## config.mk

```make
export PLATFORM = ihp-sg13g2
export DESIGN_NAME = crc8_frame_tx
export DESIGN_NICKNAME = d
export VERILOG_FILES = /design/src/rtl/crc8_frame_tx.sv
export SDC_FILE = /design/constraint.sdc
export NUM_CORES = 1
export LEC_CHECK = 0
export BUFFER_PORTS_ARGS = -buffer_cell sg13g2_buf_2
export CAP_MARGIN = 20
export CORE_MARGIN = 25
export CORE_UTILIZATION = 60
export CTS_BUF_LIST = sg13g2_buf_8
export DETAILED_ROUTE_END_ITERATION = 6
export PLACE_DENSITY = 0.93
export SLEW_MARGIN = 20
export SYNTH_ARGS = -nofsm -noshare
export SYNTH_HDL_FRONTEND = slang
export SYNTH_SLANG_ARGS = --single-unit
```

## constraint.sdc

```tcl
create_clock -name clk -period 1.7 [get_ports clk]
set_input_delay 0.34 -clock clk [delete_from_list [all_inputs] [get_ports clk]]
set_output_delay 0.34 -clock clk [all_outputs]
set_load 0.01 [all_outputs]
```

## src/rtl/crc8_frame_tx.sv

```systemverilog
//==============================================================================
// Module   : crc8_frame_tx
// Brief    : Transmit framer upstream of crc8. Buffers one payload frame and
//            emits SOF, LEN, payload, CRC on a valid/ready byte stream.
//            Optional statistics counters enabled by macro FRAMER_STATS_EN.
// Revision : 1.0 - initial release
//==============================================================================
`timescale 1ns/1ps
`default_nettype none

module crc8_frame_tx #(
    parameter int          MAX_LEN  = 16,
    parameter logic [7:0]  SOF_BYTE = 8'hA5
) (
    input  logic        clk,
    input  logic        reset,
    input  logic [7:0]  in_data,
    input  logic        in_valid,
    input  logic        in_last,
    output logic        in_ready,
    output logic [7:0]  out_data,
    output logic        out_valid,
    output logic        out_last,
    input  logic        out_ready,
    output logic [7:0]  crc_data,
    output logic        crc_valid,
    output logic        crc_init,
    input  logic [7:0]  crc_value,
`ifdef FRAMER_STATS_EN
    output logic [15:0] frame_cnt,
    output logic [7:0]  drop_cnt,
`endif
    output logic        err_overflow
);

    localparam int c_cnt_w  = $clog2(MAX_LEN + 1);
    localparam int c_addr_w = (MAX_LEN > 1) ? $clog2(MAX_LEN) : 1;
    localparam logic [c_cnt_w-1:0] c_max = c_cnt_w'(MAX_LEN);
    localparam logic [c_cnt_w-1:0] c_one = c_cnt_w'(1);

    typedef enum logic [2:0] {
        ST_INIT      = 3'd0,
        ST_COLLECT   = 3'd1,
        ST_DROP      = 3'd2,
        ST_SEND_SOF  = 3'd3,
        ST_SEND_LEN  = 3'd4,
        ST_SEND_DATA = 3'd5,
        ST_SEND_CRC  = 3'd6
    } state_t;

    state_t               r_state;
    state_t               w_state_nxt;
    logic [c_cnt_w-1:0]   r_count;
    logic [c_cnt_w-1:0]   r_rd;
    logic                 r_in_ready;
    logic                 r_out_valid;
    logic                 r_out_last;
    logic                 r_crc_init;
    logic                 r_err_overflow;
    logic [7:0]           r_buf [0:MAX_LEN-1];

    logic                 w_accept;
    logic                 w_room;
    logic                 w_store;
    logic                 w_ovf;
    logic                 w_out_fire;
    logic                 w_data_end;
    logic [7:0]           w_len_byte;
    logic [7:0]           w_out_data;

    assign w_accept   = in_valid & r_in_ready;
    assign w_room     = (r_count < c_max);
    assign w_store    = w_accept & (r_state == ST_COLLECT) & w_room;
    assign w_ovf      = w_accept & (r_state == ST_COLLECT) & ~w_room;
    assign w_out_fire = r_out_valid & out_ready;
    assign w_data_end = ((r_rd + c_one) == r_count);
    assign w_len_byte = 8'(r_count);

    always_comb begin
        w_state_nxt = r_state;
        case (r_state)
            ST_INIT:      w_state_nxt = ST_COLLECT;
            ST_COLLECT: begin
                if (w_accept) begin
                    if (!w_room)
                        w_state_nxt = in_last ? ST_INIT : ST_DROP;
                    else if (in_last)
                        w_state_nxt = ST_SEND_SOF;
                end
            end
            ST_DROP:      if (w_accept && in_last) w_state_nxt = ST_INIT;
            ST_SEND_SOF:  if (w_out_fire) w_state_nxt = ST_SEND_LEN;
            ST_SEND_LEN:  if (w_out_fire) w_state_nxt = ST_SEND_DATA;
            ST_SEND_DATA: if (w_out_fire && w_data_end) w_state_nxt = ST_SEND_CRC;
            ST_SEND_CRC:  if (w_out_fire) w_state_nxt = ST_INIT;
            default:      w_state_nxt = ST_INIT;
        endcase
    end

    // Handshake flags are decoded from the next state so they leave the register directly.
    always_ff @(posedge clk or posedge reset) begin
        if (reset) begin
            r_state        <= ST_INIT;
            r_count        <= '0;
            r_rd           <= '0;
            r_in_ready     <= 1'b0;
            r_out_valid    <= 1'b0;
            r_out_last     <= 1'b0;
            r_crc_init     <= 1'b1;
            r_err_overflow <= 1'b0;
        end else begin
            r_state        <= w_state_nxt;
            r_in_ready     <= (w_state_nxt == ST_COLLECT) || (w_state_nxt == ST_DROP);
            r_out_valid    <= (w_state_nxt == ST_SEND_SOF) || (w_state_nxt == ST_SEND_LEN) ||
                              (w_state_nxt == ST_SEND_DATA) || (w_state_nxt == ST_SEND_CRC);
            r_out_last     <= (w_state_nxt == ST_SEND_CRC);
            r_crc_init     <= (w_state_nxt == ST_INIT);
            r_err_overflow <= w_ovf;

            if (r_state == ST_INIT)
                r_count <= '0;
            else if (w_store)
                r_count <= r_count + c_one;

            if (r_state == ST_INIT)
                r_rd <= '0;
            else if ((r_state == ST_SEND_DATA) && w_out_fire && !w_data_end)
                r_rd <= r_rd + c_one;
        end
    end

    always_ff @(posedge clk) begin
        if (w_store)
            r_buf[r_count[c_addr_w-1:0]] <= in_data;
    end

    // crc_value has settled by SEND_SOF and stays put, so it is forwarded unregistered.
    always_comb begin
        w_out_data = 8'h00;
        case (r_state)
            ST_SEND_SOF:  w_out_data = SOF_BYTE;
            ST_SEND_LEN:  w_out_data = w_len_byte;
            ST_SEND_DATA: w_out_data = r_buf[r_rd[c_addr_w-1:0]];
            ST_SEND_CRC:  w_out_data = crc_value;
            default:      w_out_data = 8'h00;
        endcase
    end

    assign in_ready     = r_in_ready;
    assign out_data     = w_out_data;
    assign out_valid    = r_out_valid;
    assign out_last     = r_out_last;
    assign crc_data     = in_data;
    assign crc_valid    = w_store;
    assign crc_init     = r_crc_init;
    assign err_overflow = r_err_overflow;

`ifdef FRAMER_STATS_EN
    logic [15:0] r_frame_cnt;
    logic [7:0]  r_drop_cnt;

    always_ff @(posedge clk or posedge reset) begin
        if (reset) begin
            r_frame_cnt <= 16'h0000;
            r_drop_cnt  <= 8'h00;
        end else begin
            if ((r_state == ST_SEND_CRC) && w_out_fire)
                r_frame_cnt <= r_frame_cnt + 16'h0001;
            if (r_err_overflow && (r_drop_cnt != 8'hFF))
                r_drop_cnt <= r_drop_cnt + 8'h01;
        end
    end

    assign frame_cnt = r_frame_cnt;
    assign drop_cnt  = r_drop_cnt;
`endif

endmodule

`default_nettype wire

```

Yosys cells after proc, flatten, opt, wreduce, memory -nomap -nowiden
Memory sizes are Yosys's and may differ from the RTL's.
Cells that the tools add are included.
{ "word_totals": {"memories": 1, "ram_bits": 128, "output_inout_bits": 22, "input_bits": 21, "regBits": 18} }
{ "mem_list": {"columns": ["name", "depth", "word_bits", "rd", "rd_ports_with_merged_regs", "write_ports", "line_no", "source"], "rows": [
  ["r_buf", 16, 8, 1, 0, 1, "60", "logic [7:0] r_buf [0:MAX_LEN-1];"]
]} }
{ "classes": {"n_addsub": 2, "eq_ne": 13, "mux": 17, "n_reduce_logical": 13, "n_lt_le_gt_ge": 1, "bitwise": 6} }
{ "ops": {"columns": ["cell", "n"], "rows": [
  ["case mux 8 bit (4 select lines)", 1],
  ["2-to-1 mux 3 bit", 8],
  ["case mux 3 bit (7 select lines)", 1],
  ["2-to-1 mux 5 bit", 4],
  ["== test 3 bit (second input constant)", 6],
  ["== test 3 x 2 -> 1 bit (second input constant)", 4],
  ["adder 5 x 1 -> 5 bit (second input constant)", 2],
  ["== test 3 x 1 -> 1 bit (second input constant)", 2],
  ["logical NOT 3 bit", 2],
  ["AND 1 bit", 5],
  ["== test 5 bit", 1],
  ["< comparator 5 bit (second input constant)", 1],
  ["logical AND 1 bit", 4],
  ["logical OR 1 bit", 4],
  ["nonzero test 2 bit", 2],
  ["2-to-1 mux 1 bit", 2],
  ["2-to-1 mux 2 bit", 1],
  ["logical NOT 1 bit", 1],
  ["NOT 1 bit", 1]
]} }

Depth between registers and ports, before layout
Gate-level depths: netlist of the first run.
{ "depth": {"ltp_word": 9, "depth_mapped": 8} }

Worst setup path before layout of the first run
No wires, ideal clock.
{ "synth_path": {"path_type": "register to output", "start": "register r_rd[0]", "end": "output out_data[6]", "n_path_buf": 2, "arrival_ps": 1077, "path_slack_ps": 283, "required_time_ps": 1360, "path_stages_with_launch": 7, "cell_sequence": "dfrbpq_1 -> buf_4 -> buf_2 -> mux4_1 -> mux2_1 -> a22oi_1 -> nand2_1"} }
{ "synth_via": {"elab_chain_cells": 2} }
{ "synth_lines": {"columns": ["item", "line_no", "source"], "rows": [
  ["from (decl)", "54", "logic [c_cnt_w-1:0] r_rd;"],
  ["from (signal assigned)", "128", "r_rd <= r_rd + c_one;"],
  ["memory read (16 x 8 bit)", null, null],
  ["case mux 8 bit (4 select lines)", "140", "case (r_state)"],
  ["to (decl)", "21", "output logic [7:0] out_data,"]
]} }
Every way passes these cells.

Worst setup path in the final report of the first run
{ "layout_path": {"start": "register r_rd[0]", "end": "output out_data[5]"} }
Same word-level chain as after synthesis.

==> results by group, run 1 <==
Route
  – Antenna-violating nets left: 0
  – Routed WL: 28,600 um
  – Via count: around 5,400
  – 1st-iter DRT viols: 458
  – Length of routed wiring on Metal2: 15,400 um
  – Wire length on Metal4: 1830 um
  – Metal3 routed WL: 11,300 um
  – Post-route DRC: 0
  – Vias/cell: about 6.6
  – Top Layer Used: Metal5
  – WL per Instance: 35.1 um
  – Pre-Repair DR Iteration Count: 5

Final layout
  – Diode count: 0
  – FF+latch area: approximately 7200 um2
  – Area of the multi-input gates: 5540 um2
  – Layout Cells excl Fill: about 800
  – Nets: 822
  – Finished Cell Area: 16,200 um2
  – Filler Cell Count: ~790
  – Fraction of layout cells with a size suffix above 1: between 10% and 20%
  – Area growth syn-to-layout: 21.0%

Yosys
  – Flops & latches, synth: 146
  – Prevailing post-synth register cell: dfrbpq_1
  – Synth top cells by count: 150 x mux2_1, 146 x dfrbpq_1, 41 x buf_1
  – Synth cell types: 35
  – Area contributors post-synth: dfrbpq_1 54%, mux2_1 20%, mux4_1 9.1%, buf_1 2.2%, nand2_1 1.5%
  – Post-Syn Area: between 10,000 and 15,000 um2
  – Count of warnings emitted by yosys: 1
  – Largest area contributor in the netlist: dfrbpq_1
  – Yosys top cell area share: 53.5%
  – Most frequent cell after synthesis: mux2_1
  – Mapped Cells: ~570
  – Seq/Total Area, Yosys: 53.5%
  – Avg Cell Area, Syn: 23.3 um2

STA
  – Worst Tran Pin Value: 338 ps
  – Fin. Hold Viols: 0
  – Max frequency: 561 MHz
  – Minimum clock period: 1780 ps
  – Max Slew Vio Count: 0
  – Final setup margin: -81.6 ps
  – Clk_skew: 8.50 ps
  – RSZ-0062 raised after global routing: yes
  – Final TNS setup: -345 ps
  – Final setup vio count: 7
  – Max-fanout violation count: 1
  – Max transition margin: ~87%
  – Fin crit share: 105%
  – Hold WS: 261 ps

Power
  – Cell Pwr Density: 793 nW/um2
  – Lkg Pwr: 496 nW
  – Peak supply drop: 6400 uV

Critical path
  – Worst Path Required: roughly 1400 ps
  – Crit path DAT: between 1000 and 1500 ps
  – Worst reg-to-reg setup slack: ~170 ps
  – Register-to-Register Path Depth: 7
  – CP max stage cell: mux4_1
  – Buf/Inv on CP: 3
  – Startpoint Class: flop
  – Crit path kind: reg2out
  – Worst Path Max Fanout: 6
  – Reg2Reg Launch Point: r_rd[1]
  – Max incr delay on CP: 240 ps
  – Worst path most repeated cell: buf_16
  – CP startpoint: r_rd[0]
  – FF-to-FF End: r_rd[0]
  – CP Cell Sequence: buf_16 -> buf_16 -> mux4_1 -> mux2_1 -> a22oi_1 -> o21ai_1 -> buf_2
  – Largest delay share family, worst path: multiplexers
  – Endpoint class of the critical path: output port

Floorplanning
  – Die height: 199 um
  – Starting Density: about three fifths
  – Row cnt: 39
  – Number of well taps: 0
  – Core Area: 21,900 um2
  – Die area: 39,700 um2
  – Die width: 199 um
  – Num ports: 43

Clock tree
  – Worst-path clk slew: around 30 ps
  – H-tree levels: 5
  – CTS tree: built
  – Clk buf depth: 3
  – Cts bufs inserted: 49
  – Clock sinks: 146
  – Clock tree root driver cell: buf_8
  – Worst skew pair latency: ~310 ps
  – Hold-fix buffers at CTS: 0

Min path
  – Hold EP: r_buf[7][0]
  – WHS Path Cells: 2
  – Hold Crit Class: in2reg
  – HP Start: in_data[0]

Global routing
  – Initial antenna violation count: 0
  – GRT Overall Usage: 9.29%
  – GR Overflow Total: 0
  – Number of global-route vias before repair: ~5,500
  – First-pass GRT wire length: 41,300 um
  – Pin count of the biggest net entering global routing: 17

Placed design
  – Setup Slack @ Placement: 92.8 ps
  – Placed cell areas: 14,700 um2
  – Placer congestion estimate: 0.548
  – I/O Buffers: 42
  – Placed cell count: 744
  – Post-detail-place hpwl: 19,000 um

Flow run
  – Max-cap viol count: 0

Outcome
  – Failing checks: max-fanout violations, negative setup slack
  – Status: finished, violations left
power by group:
group	switching, W	internal (W)
combinational	0.00131	0.00180
clock	0.00115	0.00213
sequential	0.000432	0.00599
total	0.00290	0.00993
flip-flops by register name (all words and copies together), names as in the netlist:
name and flops:
err_overflow 1, in_ready 1, out_last 1, r_state 3, out_valid 1, r_count 5, r_buf 128, r_rd 5
crc_init 1
timing repair:
item                       CTS  global route
pin swaps                    2             7
resized for setup           16            14
setup endpoints to repair    8             9
setup buffers                3             3
kinds of logic (layout without fill, tap and decap cells):
| family | count (synthesis) | count (layout) | synth area share (%) |
|---|---|---|---|
| AO/OA/AOI/OAI | 45 | 45 | 3.42 |
| multiplexers | 182 | 182 | 29.5 |
| flip-flops | 146 | 146 | 53.5 |
| other | 1 | 128 | 0.0543 |
| buffers and inverters | 77 | 190 | 5.01 |
| XOR/XNOR | 7 | 7 | 0.761 |
| AND/OR/NAND/NOR | 115 | 115 | 7.71 |
worst register-to-register path: cells and delay by family (launching register included):
family / cells / stage delay, ps
AO/OA/AOI/OAI: 1 / 150
buffers and inverters: 2 / 260
flip-flops: 1 / 280
multiplexers: 1 / 200
AND/OR/NAND/NOR: 3 / 500
routing by layer:
layer   vias to the layer above  track usage (%)
Metal1                     2535                -
Metal2                     2606             24.2
Metal3                      250             13.5
Metal4                        6            0.834
Metal5                        -                0
cells in the final DEF, fill, tap and decap left out, types with 3 or more instances in the layout:
cell      synthesis  final
nor3_1            3      3
buf_2            16     59
inv_1             9     23
dfrbpq_2          0      3
nor2_1           25     25
nand2_1          27     25
mux2_1          150    148
and2_1            8      8
a21oi_1          15     15
nand4_1           5      5
dfrbpq_1        146    143
buf_8             2     57
tiehi             1    128
xnor2_1           6      6
nor2b_1          13     13
o21ai_1          10     10
nand2b_1          4      4
buf_1            41     45
a21o_1            5      5
buf_16            0      4
a22oi_1          14     14
mux4_1           32     32
nand3_1          15     15
area by class of cell:
type | count | share of cell area (%)
multi-input cells | 349 | 34.3
clock buffers | 49 | 7.15
repair buffers | 118 | 7.80
flip-flops and latches | 146 | 44.3
inverters | 9 | 0.303
clock inverters | 14 | 0.471
tie cells | 128 | 5.75
worst max path at each step:
stage,to,slack (ps),depth (start not counted)
CTS,out_data[3],-60,7
global placement,r_rd[0],110,7
floorplan,out_data[6],280,6
global route,out_data[5],-200,7
finish,out_data[5],-80,7
detailed placement,out_data[3],90,6
stage by stage:
stage	utilization, %	total power (W)
2_1_floorplan	-	0.00848
3_3_place_gp	67.0	0.00906
3_5_place_dp	67.0	0.00922
4_1_cts	73.4	0.0126
5_1_grt	74.0	0.0132
6_report	74.0	0.0128
Note: power is estimated with default switching activity, not from simulation.
==> inputs of run 2 (changes only) <==
--- a/config.mk
+++ b/config.mk
@@ -7,11 +7,11 @@
 export LEC_CHECK = 0
 export BUFFER_PORTS_ARGS = -buffer_cell sg13g2_buf_2
 export CAP_MARGIN = 20
-export CORE_MARGIN = 25
 export CORE_UTILIZATION = 60
 export CTS_BUF_LIST = sg13g2_buf_8
 export DETAILED_ROUTE_END_ITERATION = 6
 export PLACE_DENSITY = 0.93
+export REMOVE_ABC_BUFFERS = 1
 export SLEW_MARGIN = 20
 export SYNTH_ARGS = -nofsm -noshare
 export SYNTH_HDL_FRONTEND = slang
==> constraint.sdc (replaced) <==
create_clock -name clk -period 1.7 [get_ports clk]
set_input_delay 0.34 -clock clk [delete_from_list [all_inputs] [get_ports clk]]
set_output_delay 0.34 -clock clk [all_outputs]
set_load 0.005 [all_outputs]
==> results by group, run 2 (synthesis results as in run 1) <==
Outcome
  – Status: finished, violations left
  – Failing checks: max-fanout violations, negative setup slack

Power
  – Sw Share: about 22%
  – Internal: 0.00987 W
  – Comb pwr share: 23.8%
  – Cell Pwr Density: 787 nW/um2
  – Peak supply drop: ~13,000 uV
  – Lkg Pwr: 502 nW
  – Register share of total power: about half
  – P_sw: 0.00281 W
  – Power share of the clock group: about a quarter

Placed design
  – I/O Buffers: 42
  – Placer congestion estimate: 0.514
  – Post-detail-place hpwl: 18,300 um
  – Placed cell count: 751

Final layout
  – Diode count: 0
  – Fin util: 73.5%
  – Area of the multi-input gates: 5530 um2
  – Max FFs per register: 128
  – Layout Cells excl Fill: 815
  – Fraction of layout cells with a size suffix above 1: 15.3%
  – Area growth syn-to-layout: 20.7%
  – Most common cell after layout, fill and taps aside: mux2_1
  – Nets: 824
  – Commonest non-fill, non-tap cells in the layout: 149 x mux2_1, 145 x dfrbpq_1, 128 x tiehi, 55 x buf_8, 53 x buf_2
  – Filler Cell Count: 806
  – FF+latch area: 7150 um2

Flow run
  – Max-cap viol count: 0

Critical path
  – CP startpoint: r_rd[0]
  – Startpoint Class: flop
  – Crit path DAT: 1430 ps
  – CP Cell Sequence: buf_16 -> buf_16 -> mux4_1 -> mux2_1 -> a22oi_1 -> nand2_1 -> buf_2
  – Endpoint class of the critical path: output port
  – CP max stage cell: mux4_1
  – Reg2Reg Launch Point: r_state[0]
  – Buf/Inv on CP: 3
  – Worst path most repeated cell: buf_16
  – Crit path kind: reg2out
  – Worst Path Required: roughly 1400 ps
  – Worst Path Max Fanout: 6
  – Max incr delay on CP: between 200 and 300 ps
  – Largest delay share family, worst path: multiplexers

STA
  – Max transition margin: 76.4%
  – Worst Tran Pin Value: 591 ps
  – Fin. Hold Viols: 0
  – Max Slew Vio Count: 0
  – Final setup margin: -67.0 ps
  – Hold WS: 265 ps
  – Max-fanout violation count: 1
  – Final setup vio count: 8
  – Fin crit share: 104%
  – RSZ-0062 raised after global routing: yes
  – Max frequency: between 500 and 600 MHz
  – Minimum clock period: between 1500 and 2000 ps
  – Clk_skew: 8.16 ps

Min path
  – HP Start: in_data[6]
  – Hold Crit Class: in2reg

Floorplanning
  – Die area: 33,900 um2
  – Core Area: 21,900 um2
  – Die height: 184 um
  – Die width: ~180 um
  – Number of well taps: 0
  – Starting Density: 60.9%
  – Num ports: between 40 and 50
  – Row cnt: 39

Global routing
  – GR Overflow Total: 0
  – Number of global-route vias before repair: around 5,600
  – Pin count of the biggest net entering global routing: 17
  – Initial antenna violation count: 0
  – GRT Overall Usage: 10.8%
  – First-pass GRT wire length: 40,900 um

Route
  – 1st-iter DRT viols: 434
  – Vias/cell: between 6 and 7
  – Via count: between 5,000 and 6,000
  – Routed WL: 27,000 um
  – Pre-Repair DR Iteration Count: 4
  – WL per Instance: ~33 um
  – Post-route DRC: 0
  – Antenna-violating nets left: 0

Clock tree
  – Worst-path clk slew: around 30 ps
  – Worst skew pair latency: 310 ps
  – CTS tree: built
  – H-tree levels: 5
  – Cts bufs inserted: between 40 and 50
  – Clock sinks: approximately 150
  – Clock tree root driver cell: buf_8
  – Hold-fix buffers at CTS: 0
  – Clk buf depth: 3
## run 2: cell count changes in the layout (fill, tap and decap cells not counted), moves of 2 or more
cell | previous run | this run
buf_2 | 59 | 53
buf_8 | 57 | 55
buf_1 | 45 | 52
dfrbpq_2 | 3 | 1
nand2_1 | 25 | 27
dfrbpq_1 | 143 | 145
buf_4 | 2 | 6
nand2_2 | 2 | 0
## run 2: power by group through the flow
stage	Clock [W]	Combinational, W	Sequential [W]
after global placement	0	0.00269	0.00635
after CTS	0.00325	0.00289	0.00639
after global routing	0.00343	0.00320	0.00649
after floorplan	0	0.00180	0.00636
final	0.00325	0.00302	0.00641
after detailed placement	0	0.00278	0.00642
## run 2: area by class of cell
type	count	share of cell area (%)
flip-flops and latches	146	44.4
repair buffers	120	7.59
multi-input cells	349	34.3
clock buffers	49	7.17
inverters	9	0.315
tie cells	128	5.76
clock inverters	14	0.473
## run 2: metrics by stage
stage	TNS (ps)	worst slack [ps]	instance area, um2	power [W]
finish	-274	-67.0	16100	0.0127
global route	-796	-127	16100	0.0131
CTS	-318	-66.6	16000	0.0125
detailed placement	0	96.3	14700	0.00920
global placement	0	211	14700	0.00904
floorplan	-6860	-484	13700	0.00816
## run 2: metal layers
| layer | wire (um) | up-vias | GRT usage (%) |
|---|---|---|---|
| Metal5 | 0 | - | 0 |
| Metal4 | 1880 | 0 | 0.728 |
| Metal3 | 10500 | 283 | 14.6 |
| Metal2 | 14600 | 2522 | 29.7 |
| Metal1 | - | 2550 | - |
## run 2: final timing paths
| kind | end | slack, ps | cells after the start |
|---|---|---|---|
| max | out_data[6] | -70 | 7 |
| min | r_buf[0][6] | 270 | 2 |
| max reg2reg | r_buf[15][4] | 100 | 6 |
| min reg2reg | r_buf[1][3] | 310 | 1 |
| max in group asynchronous | r_count[2] | 1040 | 3 |
| min in group asynchronous | r_rd[3] | 310 | 2 |
## run 2: timing repair
| item | CTS | global route |
|---|---|---|
| pin swaps | 6 | 5 |
| resized for setup | 14 | 8 |
| setup buffers | 1 | 0 |
| setup endpoints to repair | 8 | 8 |
| cloned | 0 | 0 |
==> inputs of run 3 (changes only) <==
--- a/config.mk
+++ b/config.mk
@@ -5,6 +5,7 @@
 export SDC_FILE = /design/constraint.sdc
 export NUM_CORES = 1
 export LEC_CHECK = 0
+export ABC_AREA = 1
 export BUFFER_PORTS_ARGS = -buffer_cell sg13g2_buf_2
 export CAP_MARGIN = 20
 export CORE_UTILIZATION = 60
==> results by group, run 3 <==
Route
  – Via count: 7,863
  – Pre-Repair DR Iteration Count: 4
  – Post-route DRC: 0
  – 1st-iter DRT viols: 835
  – Antenna-violating nets left: 0
  – WL per Instance: 32.3 um
  – Routed WL: 36,500 um
  – Vias/cell: just under 7

Final layout
  – Layout Cells excl Fill: 1,130
  – Commonest non-fill, non-tap cells in the layout: 171 x nand2_1, 147 x o21ai_1, 144 x dfrbpq_1, 128 x tiehi, 80 x nand3_1
  – Max FFs per register: 128
  – Most common cell after layout, fill and taps aside: nand2_1
  – Diode count: 0
  – Area growth syn-to-layout: 24.1%
  – Nets: 1,139
  – Fraction of layout cells with a size suffix above 1: 17.8%

Clock tree
  – Clk buf depth: 3
  – Clock sinks: roughly 150
  – CTS tree: built
  – H-tree levels: 5
  – Worst skew pair latency: approximately 310 ps
  – Worst-path clk slew: 30 ps
  – Cts bufs inserted: 49
  – Hold-fix buffers at CTS: 0
  – Clock tree root driver cell: buf_8

Yosys
  – Largest area contributor in the netlist: dfrbpq_1
  – Yosys top cell area share: between 50% and 60%
  – Count of warnings emitted by yosys: 1
  – Seq/Total Area, Yosys: 53.7%
  – Post-Syn Area: 13,300 um2
  – Flops & latches, synth: around 150
  – Prevailing post-synth register cell: dfrbpq_1
  – Avg Cell Area, Syn: 15.8 um2
  – Area contributors post-synth: dfrbpq_1 54%, o21ai_1 10%, nand2_1 9.5%, nand3_1 5.5%, nand2b_1 3.7%
  – Synth top cells by count: 175 x nand2_1, 147 x o21ai_1, 146 x dfrbpq_1
  – Mapped Cells: 842
  – Synth cell types: 29
  – Most frequent cell after synthesis: nand2_1

STA
  – Max transition margin: 79.3%
  – Max Slew Vio Count: 0
  – Fin. Hold Viols: 0
  – Max-fanout violation count: 1
  – Worst Tran Pin Value: 519 ps
  – Max frequency: 508 MHz
  – Minimum clock period: 1970 ps
  – Fin crit share: 116%
  – RSZ-0062 raised after global routing: yes
  – Clk_skew: 12.9 ps
  – Final setup margin: -269 ps
  – Final setup vio count: 8

Critical path
  – Worst Path Required: roughly 1400 ps
  – Crit path DAT: between 1500 and 2000 ps
  – Worst reg-to-reg setup slack: 10 ps
  – Startpoint Class: flop
  – Worst Path Max Fanout: 7
  – Endpoint class of the critical path: output port
  – Crit path kind: reg2out

Placed design
  – Setup Slack @ Placement: 102 ps
  – Placed cell count: 1,042
  – I/O Buffers: 42
  – Placer congestion estimate: 0.513
  – Post-detail-place hpwl: 20,500 um

Floorplanning
  – Num ports: 43
  – Core Area: around 22,000 um2
  – Number of well taps: 0
  – Row cnt: 39
  – Die width: ~180 um
  – Die height: 184 um
  – Starting Density: 60.9%
  – Die area: 33,800 um2

Global routing
  – Number of global-route vias before repair: roughly 7,000
  – First-pass GRT wire length: 50,800 um
  – Metal4 GRT Util: under 10%
  – Metal3 GRT Util: 18.5%
  – Initial antenna violation count: 0
  – GR Overflow Total: 0
  – GRT busiest layer: Metal2
  – Metal2 Track Usage GR: around a third
  – Pin count of the biggest net entering global routing: 17
  – GRT Overall Usage: 13.3%

Power
  – Cell Pwr Density: 646 nW/um2
  – Peak supply drop: around 21,000 uV
  – Lkg Pwr: 477 nW

Flow run
  – Max-cap viol count: 0

Outcome
  – Failing checks: max-fanout violations, negative setup slack
  – Status: finished, violations left

Min path
  – Hold Crit Class: in2reg
run 3: worst max-delay path, stage by stage (launching register included):
cell and delay (ps):
dfrbpq_2 200, buf_1 80, nand2_2 50, inv_4 70, buf_8 110, a221oi_1 220, o21ai_1 120, o21ai_1 70
nand2_1 110, nand2_2 70, nand3_1 110, buf_2 110
run 3: area by class of cell:
| type | instances | area, um2 |
|---|---|---|
| Tie cell | 128 | 929 |
| Clock inverter | 14 | 76.2 |
| Inverter | 39 | 245 |
| Fill cell | 784 | 5340 |
| Timing Repair Buffer | 161 | 1670 |
| Sequential cell | 146 | 7160 |
| Multi-Input combinational cell | 593 | 5300 |
| Clock buffer | 49 | 1160 |
run 3: metal layers:
| layer | share of wire [%] | vias to the layer above | routed length [um] |
|---|---|---|---|
| Metal3 | 38 | 859 | 13900 |
| Metal2 | 44 | 3628 | 16200 |
| Metal4 | 17 | 20 | 6320 |
| Metal5 | 0.22 | - | 82 |
| Metal1 | - | 3356 | - |
run 3: timing repair:
action / in CTS / in global routing
pin swaps: 18 / 27
setup buffers: 12 / 17
gates resized for setup: 61 / 25
endpoints found under the hold margin: 0 / 0
setup endpoints to repair: 8 / 18
run 3: metrics by stage:
step	total power (W)	TNS [ps]	hold WS, ps	util, %	instance area, um2
floorplan	0.00647	-1340	266	-	13500
global placement	0.00694	0	275	66.9	14600
detailed placement	0.00702	0	279	66.9	14600
CTS	0.0104	-711	266	74.5	16300
global route	0.0110	-2740	286	75.6	16500
finish	0.0107	-1440	273	75.6	16500
run 3: path summary, 6_finish.rpt:
kind,endpoint,from,depth (start not counted)
max,out_data[3],r_rd[1],11
min,r_buf[7][5],in_data[5],3
max reg2reg,r_rd[2],r_rd[0],11
min reg2reg,r_buf[4][0],r_buf[4][0],2
max in group asynchronous,r_state[1],reset,3
min in group asynchronous,r_rd[0],reset,2
run 3: kinds of logic after synthesis:
| kind of cell | after synthesis | share of synthesized area (%) |
|---|---|---|
| DFF | 146 | 53.7 |
| AOI/OAI and AO/OA | 202 | 14.2 |
| other | 1 | 0.0545 |
| muxes | 1 | 0.136 |
| buffers and inverters | 102 | 7.05 |
| xor gates and xnor gates | 2 | 0.218 |
| and+or+nand+nor | 388 | 24.6 |
run 3: report_power, final:
part | switching [W] | internal [W]
combinational | 0.00112 | 0.000653
clock | 0.00117 | 0.00213
sequential | 0.000259 | 0.00533
total | 0.00255 | 0.00812
